$ cat src/rtl/serial_adder_2bit_seq_if.sv
// Start/done operand and result bus for the 2-bit-per-cycle serial adder.
// With SUB_MODE_EN defined the bus also carries the `sub` request bit.
interface serial_adder_2bit_seq_if #(
  parameter int WIDTH = 8
);
  // Handshake: the slave accepts start only in IDLE. a/b/cin/sub are captured on
  // that edge. done pulses once when result/cout are valid. busy is high while adding.
  logic             start;
  logic [WIDTH-1:0] a;
  logic [WIDTH-1:0] b;
  logic             cin;
`ifdef SUB_MODE_EN
  logic             sub;
`endif
  logic             busy;
  logic             done;
  logic [WIDTH-1:0] result;
  logic             cout;

`ifdef SUB_MODE_EN
  modport master (output start, a, b, cin, sub, input busy, done, result, cout);
  modport slave  (input start, a, b, cin, sub, output busy, done, result, cout);
`else
  modport master (output start, a, b, cin, input busy, done, result, cout);
  modport slave  (input start, a, b, cin, output busy, done, result, cout);
`endif
endinterface

$ cat src/rtl/serial_adder_2bit_seq.sv
// Serial adder: WIDTH-bit operands summed 2 bits per clock, LSB first, carry registered
// between slices. Defining SUB_MODE_EN adds a `sub` input that computes a - b.
module serial_adder_2bit_seq #(
  parameter int WIDTH = 8
) (
  input  logic                      clk,
  input  logic                      reset,
  serial_adder_2bit_seq_if.slave    bus,
  output logic [1:0]                dbg_state
);

  localparam int SLICES = WIDTH / 2;
  localparam int CW     = (SLICES > 1) ? $clog2(SLICES) : 1;
  localparam logic [CW-1:0] LAST = CW'(SLICES - 1);

  generate
    if ((WIDTH < 2) || (WIDTH % 2 != 0)) begin : g_bad_width
      $error("serial_adder_2bit_seq: WIDTH must be even and >= 2");
    end
  endgenerate

  typedef enum logic [1:0] {
    IDLE = 2'd0,
    ADD  = 2'd1,
    DONE = 2'd2
  } state_t;

  state_t           state_q, state_d;
  logic [WIDTH-1:0] a_sh_q, a_sh_d;
  logic [WIDTH-1:0] b_sh_q, b_sh_d;
  logic             carry_q, carry_d;
  logic [CW-1:0]    cnt_q, cnt_d;
  logic [WIDTH-1:0] result_q, result_d;
  logic             cout_q, cout_d;
  logic             busy_q, busy_d;
  logic             done_q, done_d;

  logic             sub_in;
  logic             s0, c0, s1, c1;
  logic [WIDTH+1:0] shifted;

`ifdef SUB_MODE_EN
  assign sub_in = bus.sub;
`else
  assign sub_in = 1'b0;
`endif

  // Two-bit ripple slice: bit0 carry feeds bit1.
  assign s0 = a_sh_q[0] ^ b_sh_q[0] ^ carry_q;
  assign c0 = (a_sh_q[0] & b_sh_q[0]) | (carry_q & (a_sh_q[0] ^ b_sh_q[0]));
  assign s1 = a_sh_q[1] ^ b_sh_q[1] ^ c0;
  assign c1 = (a_sh_q[1] & b_sh_q[1]) | (c0 & (a_sh_q[1] ^ b_sh_q[1]));
  assign shifted = {s1, s0, result_q};

  always_comb begin
    state_d  = state_q;
    a_sh_d   = a_sh_q;
    b_sh_d   = b_sh_q;
    carry_d  = carry_q;
    cnt_d    = cnt_q;
    result_d = result_q;
    cout_d   = cout_q;
    busy_d   = busy_q;
    done_d   = 1'b0;
    case (state_q)
      IDLE: begin
        if (bus.start) begin
          state_d  = ADD;
          a_sh_d   = bus.a;
          b_sh_d   = sub_in ? ~bus.b : bus.b;
          carry_d  = sub_in ? 1'b1 : bus.cin;
          cnt_d    = '0;
          result_d = '0;
          cout_d   = 1'b0;
          busy_d   = 1'b1;
        end
      end
      ADD: begin
        // New sum bits enter at the MSB end so the LSB slice lands at bit 0 last.
        result_d = shifted[WIDTH+1:2];
        a_sh_d   = a_sh_q >> 2;
        b_sh_d   = b_sh_q >> 2;
        carry_d  = c1;
        cnt_d    = cnt_q + CW'(1);
        if (cnt_q == LAST) begin
          state_d = DONE;
          cout_d  = c1;
          busy_d  = 1'b0;
          done_d  = 1'b1;
        end
      end
      DONE: begin
        state_d = IDLE;
      end
      default: begin
        state_d = IDLE;
        busy_d  = 1'b0;
      end
    endcase
  end

  always_ff @(posedge clk) begin
    if (reset) begin
      state_q  <= IDLE;
      a_sh_q   <= '0;
      b_sh_q   <= '0;
      carry_q  <= 1'b0;
      cnt_q    <= '0;
      result_q <= '0;
      cout_q   <= 1'b0;
      busy_q   <= 1'b0;
      done_q   <= 1'b0;
    end else begin
      state_q  <= state_d;
      a_sh_q   <= a_sh_d;
      b_sh_q   <= b_sh_d;
      carry_q  <= carry_d;
      cnt_q    <= cnt_d;
      result_q <= result_d;
      cout_q   <= cout_d;
      busy_q   <= busy_d;
      done_q   <= done_d;
    end
  end

  assign bus.busy   = busy_q;
  assign bus.done   = done_q;
  assign bus.result = result_q;
  assign bus.cout   = cout_q;
  assign dbg_state  = state_q;

endmodule

$ cat src/flat_wrapper.sv
// flat-port wrapper written by rule: the top's interface ports become plain ports
module serial_adder_2bit_seq_flat 
#(
  parameter int WIDTH = 8
)
  (clk, reset, dbg_state, bus_start, bus_a, bus_b, bus_cin, bus_busy, bus_done, bus_result, bus_cout);
  serial_adder_2bit_seq_if #(.WIDTH(WIDTH)) bus_i ();
  input  logic clk;
  input  logic reset;
  output logic [1:0] dbg_state;
  input wire logic [$bits(bus_i.start)-1:0] bus_start;
  input wire logic [$bits(bus_i.a)-1:0] bus_a;
  input wire logic [$bits(bus_i.b)-1:0] bus_b;
  input wire logic [$bits(bus_i.cin)-1:0] bus_cin;
  output wire logic [$bits(bus_i.busy)-1:0] bus_busy;
  output wire logic [$bits(bus_i.done)-1:0] bus_done;
  output wire logic [$bits(bus_i.result)-1:0] bus_result;
  output wire logic [$bits(bus_i.cout)-1:0] bus_cout;
  assign bus_i.start = bus_start;
  assign bus_i.a = bus_a;
  assign bus_i.b = bus_b;
  assign bus_i.cin = bus_cin;
  assign bus_busy = bus_i.busy;
  assign bus_done = bus_i.done;
  assign bus_result = bus_i.result;
  assign bus_cout = bus_i.cout;
  serial_adder_2bit_seq #(.WIDTH(WIDTH)) u_core (.clk(clk), .reset(reset), .bus(bus_i), .dbg_state(dbg_state));
endmodule
$ cat config.mk
export PLATFORM = ihp-sg13g2
export DESIGN_NAME = serial_adder_2bit_seq_flat
export DESIGN_NICKNAME = d
export VERILOG_FILES = /design/src/rtl/serial_adder_2bit_seq_if.sv /design/src/rtl/serial_adder_2bit_seq.sv /design/src/flat_wrapper.sv
export SDC_FILE = /design/constraint.sdc
export NUM_CORES = 1
export LEC_CHECK = 0
export BUFFER_PORTS_ARGS = -buffer_cell sg13g2_buf_2
export CORE_MARGIN = 20
export CORE_UTILIZATION = 40
export DETAILED_ROUTE_END_ITERATION = 10
export SYNTH_ARGS = -nofsm -noshare
export SYNTH_HDL_FRONTEND = slang
export SYNTH_SLANG_ARGS = --single-unit
$ cat constraint.sdc
create_clock -name clk -period 1.3 [get_ports clk]
set_clock_uncertainty 0.05 [all_clocks]
set_input_delay 0.065 -clock clk [delete_from_list [all_inputs] [get_ports clk]]
set_output_delay 0.065 -clock clk [all_outputs]
set_load 0.05 [all_outputs]
$ cat ihp-sg13g2_excerpts/config.mk
# Excerpt of ihp-sg13g2/config.mk
# A value set with ?= is a default, which the design's own settings replace.
export DONT_USE_CELLS += \
sg13g2_lgcp_1 \
sg13g2_sighold \
sg13g2_slgcp_1 \
sg13g2_dfrbp_2
export IO_PLACER_V ?= Metal2
export IO_PLACER_H ?= Metal3
export CORE_MARGIN ?= 17.5
export PLACE_DENSITY ?= 0.65
export MIN_ROUTING_LAYER    ?= Metal2
export MAX_ROUTING_LAYER    ?= Metal5
$ cat ihp-sg13g2_excerpts/tech.lef
# Excerpt of ihp-sg13g2/lef/sg13g2_tech.lef
LAYER Metal2
  TYPE ROUTING ;
  DIRECTION VERTICAL ;
  PITCH 0.48 ;
  WIDTH 0.20 ;
END Metal2
LAYER Metal3
  TYPE ROUTING ;
  DIRECTION HORIZONTAL ;
  PITCH 0.42 ;
  WIDTH 0.20 ;
END Metal3
LAYER Metal4
  TYPE ROUTING ;
  DIRECTION VERTICAL ;
  PITCH 0.48 ;
  WIDTH 0.20 ;
END Metal4
LAYER Metal5
  TYPE ROUTING ;
  DIRECTION HORIZONTAL ;
  PITCH 0.42 ;
  WIDTH 0.20 ;
END Metal5
# Excerpt of ihp-sg13g2/lef/sg13g2_stdcell.lef
SITE CoreSite
  CLASS CORE ;
  SIZE 0.48 BY 3.78 ;
END CoreSite
$ cat ihp-sg13g2_excerpts/setRC.tcl
# Excerpt of ihp-sg13g2/setRC.tcl
# Resistance in kohm and capacitance in pF, per um of wire. Final timing uses extracted values instead.
set_layer_rc -layer Metal2 -resistance 2.53519E-03 -capacitance 1.69121E-04
set_layer_rc -layer Metal3 -resistance 1.54329E-03 -capacitance 1.82832E-04
set_layer_rc -layer Metal4 -resistance 6.31424E-04 -capacitance 1.66454E-04
set_layer_rc -layer Metal5 -resistance 6.84051E-04 -capacitance 8.57431E-05
set_wire_rc -signal -resistance 2.07259E-03 -capacitance 1.73072E-04
set_wire_rc -clock -resistance 2.48603E-03 -capacitance 1.44812E-04
$ cat ihp-sg13g2_excerpts/cells.lib
/* Parts of the Liberty data used for synthesis and timing (excerpt, values as in the source).
   Cells: for some kinds of gate, the type with the most total area after synthesis of the first
   run. Some cells of the worst setup path after synthesis of the first run are included. Delay
   tables are given for some arcs of that path, cut to the rows and columns near its slews and
   loads. Where several tables fit an arc's edges, the slowest sets its delay; tables that set no
   delay on this path are left out. Everything else is left out. */
/* ihp-sg13g2/lib/sg13g2_stdcell_typ_1p20V_25C.lib */
library (sg13g2_stdcell_typ_1p20V_25C) {
  delay_model : table_lookup;
  capacitive_load_unit (1,pf);
  leakage_power_unit : "1pW";
  time_unit : "1ns";
  voltage_unit : "1V";
  nom_temperature : 25;
  nom_voltage : 1.2;
  operating_conditions (sg13g2_stdcell_typ_1p20V_25C) {
    process : 1;
    temperature : 25;
    voltage : 1.2;
  }
  lu_table_template (TIMING_DELAY_7x7ds1) {
    variable_1 : input_net_transition;
    variable_2 : total_output_net_capacitance;
  }
  cell (sg13g2_buf_8) {
    area : 23.5872;
    pin (X) {
      direction : "output";
      function : "A";
      timing () {
        related_pin : "A";
        timing_sense : positive_unate;
        timing_type : combinational;
        cell_rise (TIMING_DELAY_7x7ds1) {
          index_1 ("0.0186, 0.0966, 0.174, 0.3294");
          index_2 ("0.001, 0.1872");
          values ( \
            "0.0558704, 0.128711", \
            "0.0936785, 0.167695", \
            "0.118276, 0.194256", \
            "0.153844, 0.234287" \
          );
        }
      }
    }
    pin (A) {
      direction : "input";
      capacitance : 0.00856578;
    }
  }
  cell (sg13g2_dfrbpq_1) {
    area : 48.9888;
    cell_leakage_power : 510.516;
    pin (Q) {
      direction : "output";
      function : "IQ";
      timing () {
        related_pin : "CLK";
        timing_sense : non_unate;
        timing_type : rising_edge;
        cell_rise (TIMING_DELAY_7x7ds1) {
          index_1 ("0.0186, 0.0966");
          index_2 ("0.0234, 0.039, 0.0648, 0.108");
          values ( \
            "0.221556, 0.264872, 0.336742, 0.456284", \
            "0.259702, 0.303134, 0.374646, 0.494267" \
          );
        }
      }
    }
    pin (CLK) {
      direction : "input";
      capacitance : 0.00276968;
    }
    pin (D) {
      direction : "input";
      capacitance : 0.00141962;
    }
    pin (RESET_B) {
      direction : "input";
      capacitance : 0.00508666;
    }
    ff (IQ,IQN) {
      clear : "RESET_B'";
      clocked_on : "CLK";
      next_state : "D";
    }
  }
  cell (sg13g2_mux2_1) {
    area : 18.144;
    cell_leakage_power : 246.339;
    pin (X) {
      direction : "output";
      function : "(!S*A0)+(S*A1)";
      timing () {
        related_pin : "S";
        timing_sense : negative_unate;
        timing_type : combinational;
        when : "(A0 * !A1)";
        cell_fall (TIMING_DELAY_7x7ds1) {
          index_1 ("0.0186, 0.0966");
          index_2 ("0.001, 0.0234");
          values ( \
            "0.138607, 0.204684", \
            "0.171992, 0.237997" \
          );
        }
      }
    }
    pin (A0) {
      direction : "input";
      capacitance : 0.00278055;
    }
    pin (A1) {
      direction : "input";
      capacitance : 0.00288461;
    }
    pin (S) {
      direction : "input";
      capacitance : 0.00505031;
    }
  }
  cell (sg13g2_nand2b_1) {
    area : 9.072;
    pin (Y) {
      direction : "output";
      function : "!(!A_N*B)";
      timing () {
        related_pin : "A_N";
        timing_sense : positive_unate;
        timing_type : combinational;
        cell_rise (TIMING_DELAY_7x7ds1) {
          index_1 ("0.0186, 0.0966");
          index_2 ("0.001, 0.0234, 0.039");
          values ( \
            "0.0520899, 0.117563, 0.161084", \
            "0.0854411, 0.151485, 0.195193" \
          );
        }
      }
    }
    pin (A_N) {
      direction : "input";
      capacitance : 0.00224218;
    }
    pin (B) {
      direction : "input";
      capacitance : 0.00302537;
    }
  }
  cell (sg13g2_nor2_1) {
    area : 7.2576;
    cell_leakage_power : 82.9235;
    pin (Y) {
      direction : "output";
      function : "!(A+B)";
      timing () {
        related_pin : "B";
        timing_sense : negative_unate;
        timing_type : combinational;
        cell_rise (TIMING_DELAY_7x7ds1) {
          index_1 ("0.0186, 0.0966, 0.174");
          index_2 ("0.001, 0.0234");
          values ( \
            "0.0354437, 0.167884", \
            "0.0583183, 0.203188", \
            "0.0706742, 0.236449" \
          );
        }
      }
    }
    pin (A) {
      direction : "input";
      capacitance : 0.00304068;
    }
    pin (B) {
      direction : "input";
      capacitance : 0.00291906;
    }
  }
  cell (sg13g2_nor3_1) {
    area : 9.072;
    pin (Y) {
      direction : "output";
      function : "!(A+B+C)";
      timing () {
        related_pin : "C";
        timing_sense : negative_unate;
        timing_type : combinational;
        cell_fall (TIMING_DELAY_7x7ds1) {
          index_1 ("0.0186, 0.0966");
          index_2 ("0.001, 0.0234, 0.039");
          values ( \
            "0.0238641, 0.073307, 0.106512", \
            "0.0474234, 0.119443, 0.155677" \
          );
        }
      }
    }
    pin (A) {
      direction : "input";
      capacitance : 0.00301098;
    }
    pin (B) {
      direction : "input";
      capacitance : 0.00302226;
    }
    pin (C) {
      direction : "input";
      capacitance : 0.00289876;
    }
  }
}
Yosys cells after proc, flatten, opt, wreduce, memory -nomap -nowiden
Index checks and enable logic that the tools add are counted.
Storage, ports and cells
  flip-flop bits (word level): 32
  input port bits: 20
  logic and storage cells: 54
  output and inout port bits: 13
Operators by class
  equality and inequality tests: 5
  reduce and logical (&&, ||, !) cells: 7
  mux-type cells: 20
  $add $sub $neg: 1
  bitwise gates (word level): 12
Operators by type and width (number)
  $pmux W8 S2: 3
  $mux W8: 3
  $pmux W2 S2: 2
  $mux W1: 6
  $mux W2: 3
  $reduce_and A3 Y1: 2
  $and A1 B1 Y1: 4
  $eq A2 B2 Y1 const B: 2
  $pmux W1 S2: 2
  $reduce_and A2 Y1: 2
  $xor A1 B1 Y1: 4
  $pmux W1 S3: 1
  $add A2 B1 Y2 const B: 1
  $eq A2 B1 Y1 const B: 1
  $logic_not A2 Y1: 1
  $ne A2 B1 Y1 const B: 1
  $ne A2 B2 Y1 const B: 1
  $not A1 Y1: 2
  $or A1 B1 Y1: 2
  $reduce_bool A2 Y1: 1
  $reduce_or A2 Y1: 1

Depth between registers and ports, before layout
Gate-level depths: netlist of the first run.
  depth after elaboration: 7
  gate-level depth with buffers: 7

Least setup slack after synthesis of the first run
No wires, ideal clock.
  kind: reg2reg
  from: register u_core.state_q[1] (netlist: u_core.dbg_state[1])
  to: register u_core.b_sh_q[0]
  stages on the path, launching flop included: 8
  clock period less this slack: 1.123 ns
  arrival: 0.947 ns
  library setup time: 0.126 ns
  setup slack: 0.177 ns
  cell sequence: dfrbpq_1 buf_8 nand2b_1 buf_8 buf_8 mux2_1 nor2_1 nor3_1
Between the ends
  cells in the longest elaborated chain, start to end: 3
  elaborated cells between the ends (all ways): 6
Ends and longest elaborated chain
  start: declaration: RTL line serial_adder_2bit_seq.sv:28  | state_t state_q, state_d;
  start signal: assignment: RTL line serial_adder_2bit_seq.sv:114  | state_q <= state_d;
  $eq A2 B1 Y1 or $logic_not A2 Y1 (tied branches): RTL line serial_adder_2bit_seq.sv:65  | case (state_q)
  $reduce_bool A2 Y1 (no line) or $ne A2 B2 Y1 (tied branches)
  $reduce_and A2 Y1 (no line)
  end signal: assignment: RTL line serial_adder_2bit_seq.sv:116  | b_sh_q <= b_sh_d;
  end: declaration: RTL line serial_adder_2bit_seq.sv:30  | logic [WIDTH-1:0] b_sh_q, b_sh_d;
Parallel ways exist; a longest one is shown, timed or not.
A chain may end at the register's enable or synchronous reset.

Worst setup path in the final report of the first run
  from: register u_core.state_q[0] (netlist: u_core.dbg_state[0])
  to: register u_core.b_sh_q[5]
The elaborated chain is that of the path after synthesis.

Use of the excerpt's cells after synthesis of the first run
Cells by type
  dfrbpq_1: number 32, area of all instances 1567.6 um^2
  nor2_1: number 39, area of all instances 283.0 um^2
  mux2_1: number 12, area of all instances 217.7 um^2
  buf_8: number 6, area of all instances 141.5 um^2
  nor3_1: number 14, area of all instances 127.0 um^2
  nand2b_1: number 3, area of all instances 27.2 um^2
  types not in the excerpt (17): number 59, area of all instances 560.2 um^2
  all cells: number 165, area of all instances 2924.4 um^2

Cell delays on the worst setup path before layout of the first run
No wires, ideal clock.
Launch
  kind: reg2reg
  clock arrival at the launching flip-flop: 0.0000 ns
Arc by arc
  dfrbpq_1: arc CLK -> Q, edge in and out rise -> rise, input slew 0.0000 ns, output load 0.0587 pF, arc delay 0.3107 ns, output arrival 0.3107 ns
  buf_8: arc A -> X, edge in and out rise -> rise, input slew 0.2446 ns, output load 0.0315 pF, arc delay 0.1472 ns, output arrival 0.4579 ns
  nand2b_1: arc A_N -> Y, edge in and out rise -> rise, input slew 0.0392 ns, output load 0.0087 pF, arc delay 0.0835 ns, output arrival 0.5414 ns
  buf_8: arc A -> X, edge in and out rise -> rise, input slew 0.0519 ns, output load 0.0444 pF, arc delay 0.0891 ns, output arrival 0.6305 ns
  buf_8: arc A -> X, edge in and out rise -> rise, input slew 0.0367 ns, output load 0.0406 pF, arc delay 0.0802 ns, output arrival 0.7107 ns
  mux2_1: arc S -> X, edge in and out rise -> fall, input slew 0.0343 ns, output load 0.0028 pF, arc delay 0.1508 ns, output arrival 0.8615 ns
  nor2_1: arc B -> Y, edge in and out fall -> rise, input slew 0.0348 ns, output load 0.0030 pF, arc delay 0.0521 ns, output arrival 0.9136 ns
  nor3_1: arc C -> Y, edge in and out rise -> fall, input slew 0.0464 ns, output load 0.0014 pF, arc delay 0.0334 ns, output arrival 0.9470 ns
End of the path
  arrival: 0.9470 ns
  required time: 1.1243 ns
  setup slack: 0.1773 ns

==> impl_metrics.json, run 1 <==
{
  "outcome": "finished, final reports clean",
  "syn2layout_area_growth_pct": 20.6,
  "first_global_vias": 1377,
  "drt_wl_total_mm": 5.22,
  "drt-metal2-wl_mm": 2.79,
  "first_pass_iters": 4,
  "dieWidth_um": 126,
  "p_int_uw": 1740,
  "fin_nets": 264,
  "ys_types": 23,
  "vias_per_cell": 5.21,
  "setup_ws_ns": 0.133,
  "yosysTopAreaCellShare": 0.536,
  "ctsHtreeMaxLevel": 3,
  "postSynthCellCount": 165,
  "tap_cells": 0,
  "cp_num_buf_inv": 2,
  "worstPathArrival_ns": 1.19,
  "leakage_uw": 0.214,
  "clk_latency_ns": 0.22,
  "grt_pass1_wl_mm": 8.43,
  "clkPwrFrac": 0.225,
  "grt_usage": 0.0492,
  "die_height_um": 126,
  "clock_sinks": 32,
  "syn_avg_cell_area_um2": 17.7,
  "drt-initial-drc-count": 47,
  "gp_congestion": 0.486,
  "cts-root-buf": "buf_4",
  "postCtsSetupBuffers": 0,
  "tightestPinTransition_ns": 0.389,
  "maxCapViolations": 0,
  "yosysSeqAreaShare": 0.536,
  "cp_cell_sequence": "buf_1 > nand2b_1 > buf_2 > mux2_1 > nor2_1 > nor3_1",
  "pwr-share-seq": 0.674,
  "critPathSlowestCell": "dfrbpq_1",
  "fmax_mhz": 857,
  "core_area_um2": 6740,
  "end_kind": "register",
  "max_stage_delay_ns": 0.23,
  "pwr_density_cell_nw_per_um2": 599,
  "min_path_type": "input port to register",
  "tns_ns": 0,
  "ys_ff_latch": 32,
  "dp_hpwl_mm": 4.11,
  "grt_overflow": 0,
  "ys_warn_count": 1,
  "net-switching-power_uw": 368,
  "switching_share": 0.174,
  "start_util": 0.434,
  "synth_area_leaders": "dfrbpq_1, nor2_1, mux2_1",
  "post_cts.resized_instances": 0,
  "wire_per_inst_um": 21.5,
  "ioPinCount": 33,
  "antenna_found_initial": 0,
  "cts_buffers": 9,
  "die_area_um2": 15800,
  "drive_gt1_frac": 0.190,
  "hold_viol": 0,
  "crit_required_ns": 1.33,
  "maxSlewHeadroom": 0.845,
  "path_clk_slew_ns": 0.04,
  "top_layer": "Metal4",
  "critPathTopFamily": "buffers and inverters",
  "cts.path.max_buffers": 2,
  "rsz0062_at_grt": "false",
  "drtAntennaViolNets": 0,
  "drc": 0,
  "finalSetupViolCount": 0,
  "p_comb_frac": 0.101,
  "num_rows": 21,
  "netlist_area_um2": 2920,
  "grt_max_degree": 9,
  "period_share": 0.898,
  "holdBufCountCts": 1,
  "port_buffers": 32,
  "wl_metal4_um": 72,
  "fin_crit_ns": 1.17,
  "worstPathMaxFanout": 8,
  "place_ws_ns": 0.156,
  "vdd_drop_max_v": 0.00299,
  "rrSetupSlack_ns": 0.13,
  "fanout_violations": 0,
  "synth-main-ff-cell": "dfrbpq_1",
  "wl_metal3_mm": 2.35,
  "setup.worst_path.start_class": "register",
  "diodes": 0,
  "hold_slack_ns": 0.0140,
  "critPathKind": "register to register",
  "yosys.area.top_type": "dfrbpq_1",
  "cts_tree": "built",
  "slew_violations": 0,
  "vias": 1262
}
-- final timing paths --
kind	from	cells past startpoint	endpoint
hold reg to reg	u_core.bus.cout	2	u_core.bus.cout
setup / recovery	u_core.dbg_state[0]	6	u_core.b_sh_q[5]
hold / removal	bus_cin	3	u_core.carry_q
setup reg to reg	u_core.dbg_state[0]	6	u_core.b_sh_q[5]
-- cells by family after synthesis --
kind of cell           synth area share
AND/OR/NAND/NOR                   0.210
buffers and inverters            0.0664
multiplexers                     0.0745
flip-flops                        0.536
other                           0.00248
XOR/XNOR                         0.0149
AO/OA/AOI/OAI                    0.0954
-- worst reg2reg max path, stage delays in order, from the launching register on --
cell,delay (ns)
dfrbpq_1,0.23
buf_1,0.16
nand2b_1,0.13
buf_2,0.17
mux2_1,0.16
nor2_1,0.03
nor3_1,0.10
-- per-layer routing --
layer   vias up  GRT usage
Metal1      706          -
Metal2      544      0.122
Metal3       12     0.0802
Metal4        0          0
Metal5        -          0
-- area by class of cell --
cell class / count / area, um2
clock buffers: 9 / 131
fillers: 403 / 3220
inverters: 4 / 21.8
multi-input cells: 118 / 1160
flip-flops and latches: 32 / 1570
tie cells: 32 / 232
repair buffers: 47 / 419
-- state kept, by name (all words and copies together) (netlist names) --
name	flops
u_core.dbg_state	2
u_core.bus.busy	1
u_core.b_sh_q	8
u_core.bus.done	1
u_core.a_sh_q	8
u_core.carry_q	1
u_core.bus.cout	1
u_core.cnt_q	2
u_core.bus.result	8
-- placed cells by master, fill, tap and decap left out, types with 5 or more instances in the layout --
master,count
a21oi_1,7
a22oi_1,11
buf_1,11
buf_2,34
buf_4,10
dfrbpq_1,32
mux2_1,12
nand2_1,5
nor2_1,39
nor3_1,14
o21ai_1,9
tiehi,32
-- metrics by stage --
stage / area, um2 / cells / utilization / power, uW
floorplan: 3150 / 196 / - / 1600
global placement: 3380 / 232 / 0.501 / 1650
detailed placement: 3380 / 232 / 0.501 / 1650
CTS: 3530 / 242 / 0.523 / 2130
global route: 3530 / 242 / 0.523 / 2200
finish: 3530 / 242 / 0.523 / 2110
-- power groups by stage --
stage          clock (uW)  sequential (uW)  combinational, uW
6_report              474             1420                213
5_1_grt               530             1430                238
3_3_place_gp            0             1440                210
2_1_floorplan           0             1450                152
3_5_place_dp            0             1440                212
4_1_cts               493             1420                215
-- cell usage after synthesis, types with 3 or more instances --
| master | count |
|---|---|
| a21oi_1 | 7 |
| a22oi_1 | 11 |
| and2_1 | 4 |
| buf_1 | 3 |
| buf_8 | 6 |
| dfrbpq_1 | 32 |
| inv_1 | 4 |
| mux2_1 | 12 |
| nand2_1 | 5 |
| nand2b_1 | 3 |
| nand3_1 | 4 |
| nor2_1 | 39 |
| nor3_1 | 14 |
| o21ai_1 | 9 |
(Power assumes the default switching activity.)
==> run 2, diff against run 1 <==
--- a/config.mk
+++ b/config.mk
@@ -9,6 +9,7 @@
 export CORE_MARGIN = 20
 export CORE_UTILIZATION = 40
 export DETAILED_ROUTE_END_ITERATION = 10
+export HOLD_SLACK_MARGIN = 0.08
 export SYNTH_ARGS = -nofsm -noshare
 export SYNTH_HDL_FRONTEND = slang
 export SYNTH_SLANG_ARGS = --single-unit
==> run 2 against run 1 <==
Routed wire length up 0.19%. Register-to-register slack about the same. Cell area up 1.4%. Non-clock buffer count up 3. Critical endpoint unchanged. Largest cell class unchanged. Largest power group unchanged.
==> impl_metrics.json, run 2 (same netlist as run 1, synthesis figures left out) <==
{
  "outcome": "finished, final reports clean",
  "drc": 0,
  "reg2reg_depth": 6,
  "ctsHtreeMaxLevel": 3,
  "grt_overflow": 0,
  "worst_r2r_endpoint": "u_core.b_sh_q[5]",
  "cts_tree": "built",
  "mostFrequentLayoutCell": "nor2_1",
  "hold_viol": 0,
  "final_cell_mix": "nor2_1, buf_2, dfrbpq_1, tiehi, nor3_1",
  "first_global_vias": 1377,
  "fill_cells": 401,
  "cts.path.max_buffers": 2,
  "rrSetupSlack_ns": 0.13,
  "cts-root-buf": "buf_4",
  "critPathKind": "register to register",
  "period_share": 0.899,
  "clkPwrFrac": 0.224,
  "net-switching-power_uw": 369,
  "fin_crit_ns": 1.17,
  "path_clk_slew_ns": 0.04,
  "cts_buffers": 9,
  "min_from": "bus_b[2]",
  "dieWidth_um": 126,
  "drive_gt1_frac": 0.188,
  "antenna_found_initial": 0,
  "end_kind": "register",
  "clk_latency_ns": 0.22,
  "grt_pass1_wl_mm": 8.42,
  "drt-initial-drc-count": 44,
  "total_power_uw": 2120,
  "slew_violations": 0,
  "gp_congestion": 0.486,
  "die_area_um2": 15800,
  "clock_sinks": 32,
  "p_int_uw": 1750,
  "grt_max_degree": 9,
  "drtAntennaViolNets": 0,
  "pwr-share-seq": 0.672,
  "fanout_violations": 0,
  "rsz0062_at_grt": "false",
  "tightestPinTransition_ns": 0.390,
  "p_comb_frac": 0.103,
  "crit_required_ns": 1.33,
  "wire_per_inst_um": 21.3,
  "ioPinCount": 33,
  "multi_input_area_um2": 1160,
  "vias_per_cell": 5.18,
  "grt_usage": 0.0491,
  "fin_nets": 267,
  "register_area_um2": 1570,
  "vias": 1270,
  "tap_cells": 0,
  "maxSlewHeadroom": 0.844,
  "switching_share": 0.174,
  "postCtsSetupBuffers": 0,
  "maxCapViolations": 0,
  "fmax_mhz": 856,
  "min_to": "u_core.b_sh_q[2]",
  "holdBufCountCts": 4,
  "pwr_density_cell_nw_per_um2": 592,
  "setup.worst_path.start_class": "register",
  "worstPathArrival_ns": 1.19,
  "syn2layout_area_growth_pct": 22.3,
  "leakage_uw": 0.212,
  "min_path_type": "input port to register",
  "post_cts.resized_instances": 0,
  "finalSetupViolCount": 0,
  "hold_path_depth": 4,
  "core_area_um2": 6740,
  "worstPathMaxFanout": 8,
  "drt_wl_total_mm": 5.23,
  "vdd_drop_max_v": 0.00325,
  "setup_ws_ns": 0.131,
  "die_height_um": 126,
  "port_buffers": 32,
  "dp_hpwl_mm": 4.11,
  "num_rows": 21,
  "first_pass_iters": 4,
  "diodes": 0,
  "tns_ns": 0,
  "start_util": 0.434,
  "place_ws_ns": 0.156,
  "regToRegStartpoint": "u_core.dbg_state[0]"
}
## run 2: changes by cell type in the layout (fill, tap and decap cells not counted)
cell / delta
dlygate4sd3_1: +3
## run 2: worst max-delay path: stages, from the launching register on
cell and delay (ns):
dfrbpq_1 0.23, buf_1 0.16, nand2b_1 0.13, buf_2 0.17, mux2_1 0.16, nor2_1 0.03, nor3_1 0.10
## run 2: routing by layer
metal	up-vias	wire length, um	global-route usage
Metal3	10	2360	0.0800
Metal1	712	-	-
Metal2	548	2830	0.121
Metal4	0	42	0
Metal5	-	0	0
## run 2: metrics by stage
stage	utilization	cells	hold slack (ns)	instance area, um2
after global routing	0.530	245	0.0819	3580
after detailed placement	0.501	232	0.215	3380
after global placement	0.501	232	0.207	3380
after floorplan	-	196	0.160	3150
after CTS	0.530	245	0.0814	3580
final	0.530	245	0.0868	3580
## run 2: power groups by stage
stage | combinational (uW) | sequential (uW) | clock (uW)
after detailed placement | 212 | 1440 | 0
after global placement | 210 | 1440 | 0
after global routing | 243 | 1430 | 530
after floorplan | 152 | 1450 | 0
after CTS | 220 | 1420 | 493
final | 219 | 1420 | 475
## run 2: cell type report
class,instances,share of cell area
tie cells,32,0.0649
multi-input cells,118,0.323
repair buffers,50,0.131
flip-flops and latches,32,0.438
inverters,4,0.00609
clock buffers,9,0.0365
## run 2: worst max path at each step
stage                     cells past startpoint               end           startpoint
after global placement                        6  u_core.a_sh_q[1]  u_core.dbg_state[0]
after global routing                          6  u_core.a_sh_q[4]  u_core.dbg_state[0]
after floorplan                               7  u_core.b_sh_q[0]  u_core.dbg_state[1]
final                                         6  u_core.b_sh_q[5]  u_core.dbg_state[0]
after CTS                                     6  u_core.b_sh_q[5]  u_core.dbg_state[0]
after detailed placement                      6  u_core.a_sh_q[0]  u_core.dbg_state[0]
==> run 3, diff against run 2 <==
--- a/config.mk
+++ b/config.mk
@@ -10,6 +10,7 @@
 export CORE_UTILIZATION = 40
 export DETAILED_ROUTE_END_ITERATION = 10
 export HOLD_SLACK_MARGIN = 0.08
+export RECOVER_POWER = 50
 export SYNTH_ARGS = -nofsm -noshare
 export SYNTH_HDL_FRONTEND = slang
 export SYNTH_SLANG_ARGS = --single-unit
==> run 3 against run 2 <==
Via count is 1.3% higher. Critical endpoint unchanged. Power shrank 0.18%. Cell area is 0.86% lower. Setup slack lost 0.017 ns. Global-route usage did not move.
==> impl_metrics.json, run 3 (same netlist as run 1, synthesis figures left out) <==
{
  "outcome": "finished, final reports clean",
  "vias_per_cell": 5.25,
  "finalSetupViolCount": 0,
  "maxCapViolations": 0,
  "tap_cells": 0,
  "gp_congestion": 0.486,
  "setup_ws_ns": 0.114,
  "regToRegStartpoint": "u_core.dbg_state[0]",
  "cp_common_cell": "buf_1",
  "total_power_uw": 2110,
  "hold_viol": 0,
  "min_from": "bus_b[2]",
  "place_ws_ns": 0.156,
  "maxSlewHeadroom": 0.844,
  "syn2layout_area_growth_pct": 21.2,
  "ioPinCount": 33,
  "fin_nets": 267,
  "final-instance-count-excl-fill": 245,
  "slew_violations": 0,
  "min_path_type": "input port to register",
  "end_kind": "register",
  "antenna_found_initial": 0,
  "first_pass_iters": 4,
  "worstPathArrival_ns": 1.21,
  "hold_slack_ns": 0.0869,
  "final_cell_mix": "nor2_1, dfrbpq_1, tiehi",
  "cp_cell_sequence": "buf_1 > inv_1 > a21oi_1 > buf_1 > nor2_1 > nor3_1",
  "cts-root-buf": "buf_4",
  "fill_cells": 411,
  "fin_crit_ns": 1.19,
  "dieWidth_um": 126,
  "setup.worst_path.start_class": "register",
  "path_clk_slew_ns": 0.04,
  "place_inst": 232,
  "post_cts.resized_instances": 0,
  "grt_pass1_wl_mm": 8.42,
  "start_util": 0.434,
  "drc": 0,
  "worstSetupStartpoint": "u_core.dbg_state[0]",
  "drt-metal2-wl_mm": 2.81,
  "ctsHtreeMaxLevel": 3,
  "drt-initial-drc-count": 41,
  "fanout_violations": 0,
  "drtAntennaViolNets": 0,
  "port_buffers": 32,
  "holdBufCountCts": 4,
  "cts_buffers": 9,
  "grt_overflow": 0,
  "dp_hpwl_mm": 4.11,
  "grt_usage": 0.0491,
  "diodes": 0,
  "die_area_um2": 15800,
  "postCtsSetupBuffers": 0,
  "pwr_density_cell_nw_per_um2": 596,
  "core_area_um2": 6740,
  "vias": 1287,
  "max_stage_delay_ns": 0.22,
  "tns_ns": 0,
  "cp_num_buf_inv": 3,
  "crit_required_ns": 1.32,
  "worstPathMaxFanout": 6,
  "clk_latency_ns": 0.22,
  "wl_metal4_um": 42,
  "num_rows": 21,
  "critPathTopFamily": "buffers and inverters",
  "tightestPinTransition_ns": 0.391,
  "drive_gt1_frac": 0.127,
  "cts.path.max_buffers": 2,
  "first_global_vias": 1377,
  "drt_wl_total_mm": 5.21,
  "die_height_um": 126,
  "rsz0062_at_grt": "false",
  "wire_per_inst_um": 21.3,
  "clock_sinks": 32,
  "fmax_mhz": 843,
  "wl_metal3_mm": 2.35,
  "cts_tree": "built",
  "mostFrequentLayoutCell": "nor2_1",
  "leakage_uw": 0.211,
  "critPathSlowestCell": "dfrbpq_1",
  "critPathKind": "register to register",
  "vdd_drop_max_v": 0.00324,
  "period_share": 0.912,
  "grt_max_degree": 9
}
[run 3: cell count changes in the layout (fill, tap and decap cells not counted)]
cell and delta:
buf_2 -14, a21oi_1 +1, a21oi_2 -1, buf_1 +14
[run 3: routing by layer]
metal   part of all wire  GRT usage  vias up
Metal1                 -          -      713
Metal2              0.54      0.121      564
Metal3              0.45     0.0800       10
Metal4            0.0081          0        0
Metal5                 0          0        -
[run 3: final cells by class]
| type | count | area [um2] | area share |
|---|---|---|---|
| sequential | 32 | 1570 | 0.442 |
| multi-input combinational | 118 | 1150 | 0.324 |
| timing repair buffer | 50 | 443 | 0.125 |
| tie | 32 | 232 | 0.0655 |
| clock buffer | 9 | 131 | 0.0368 |
| inverter | 4 | 21.8 | 0.00614 |
[run 3: worst paths after layout]
path,to,slack (ns),depth (start not counted)
max,u_core.b_sh_q[5],0.11,6
min,u_core.b_sh_q[2],0.09,4
max reg2reg,u_core.b_sh_q[5],0.11,6
min reg2reg,u_core.bus.cout,0.25,2
[run 3: worst register-to-register path, stage by stage, from the launching register on]
cell	delay, ns
dfrbpq_1	0.22
buf_1	0.16
inv_1	0.07
a21oi_1	0.19
buf_1	0.18
nor2_1	0.05
nor3_1	0.12
[run 3: per-stage QoR]
step / util / area, um2
2_1_floorplan: - / 3150
3_3_place_gp: 0.501 / 3380
3_5_place_dp: 0.501 / 3380
4_1_cts: 0.530 / 3580
5_1_grt: 0.526 / 3550
6_report: 0.526 / 3550
[run 3: report_power, final]
group / total, uW / internal [uW] / switching [uW]
combinational: 215 / 96.3 / 119
clock: 475 / 252 / 222
sequential: 1420 / 1400 / 27.2
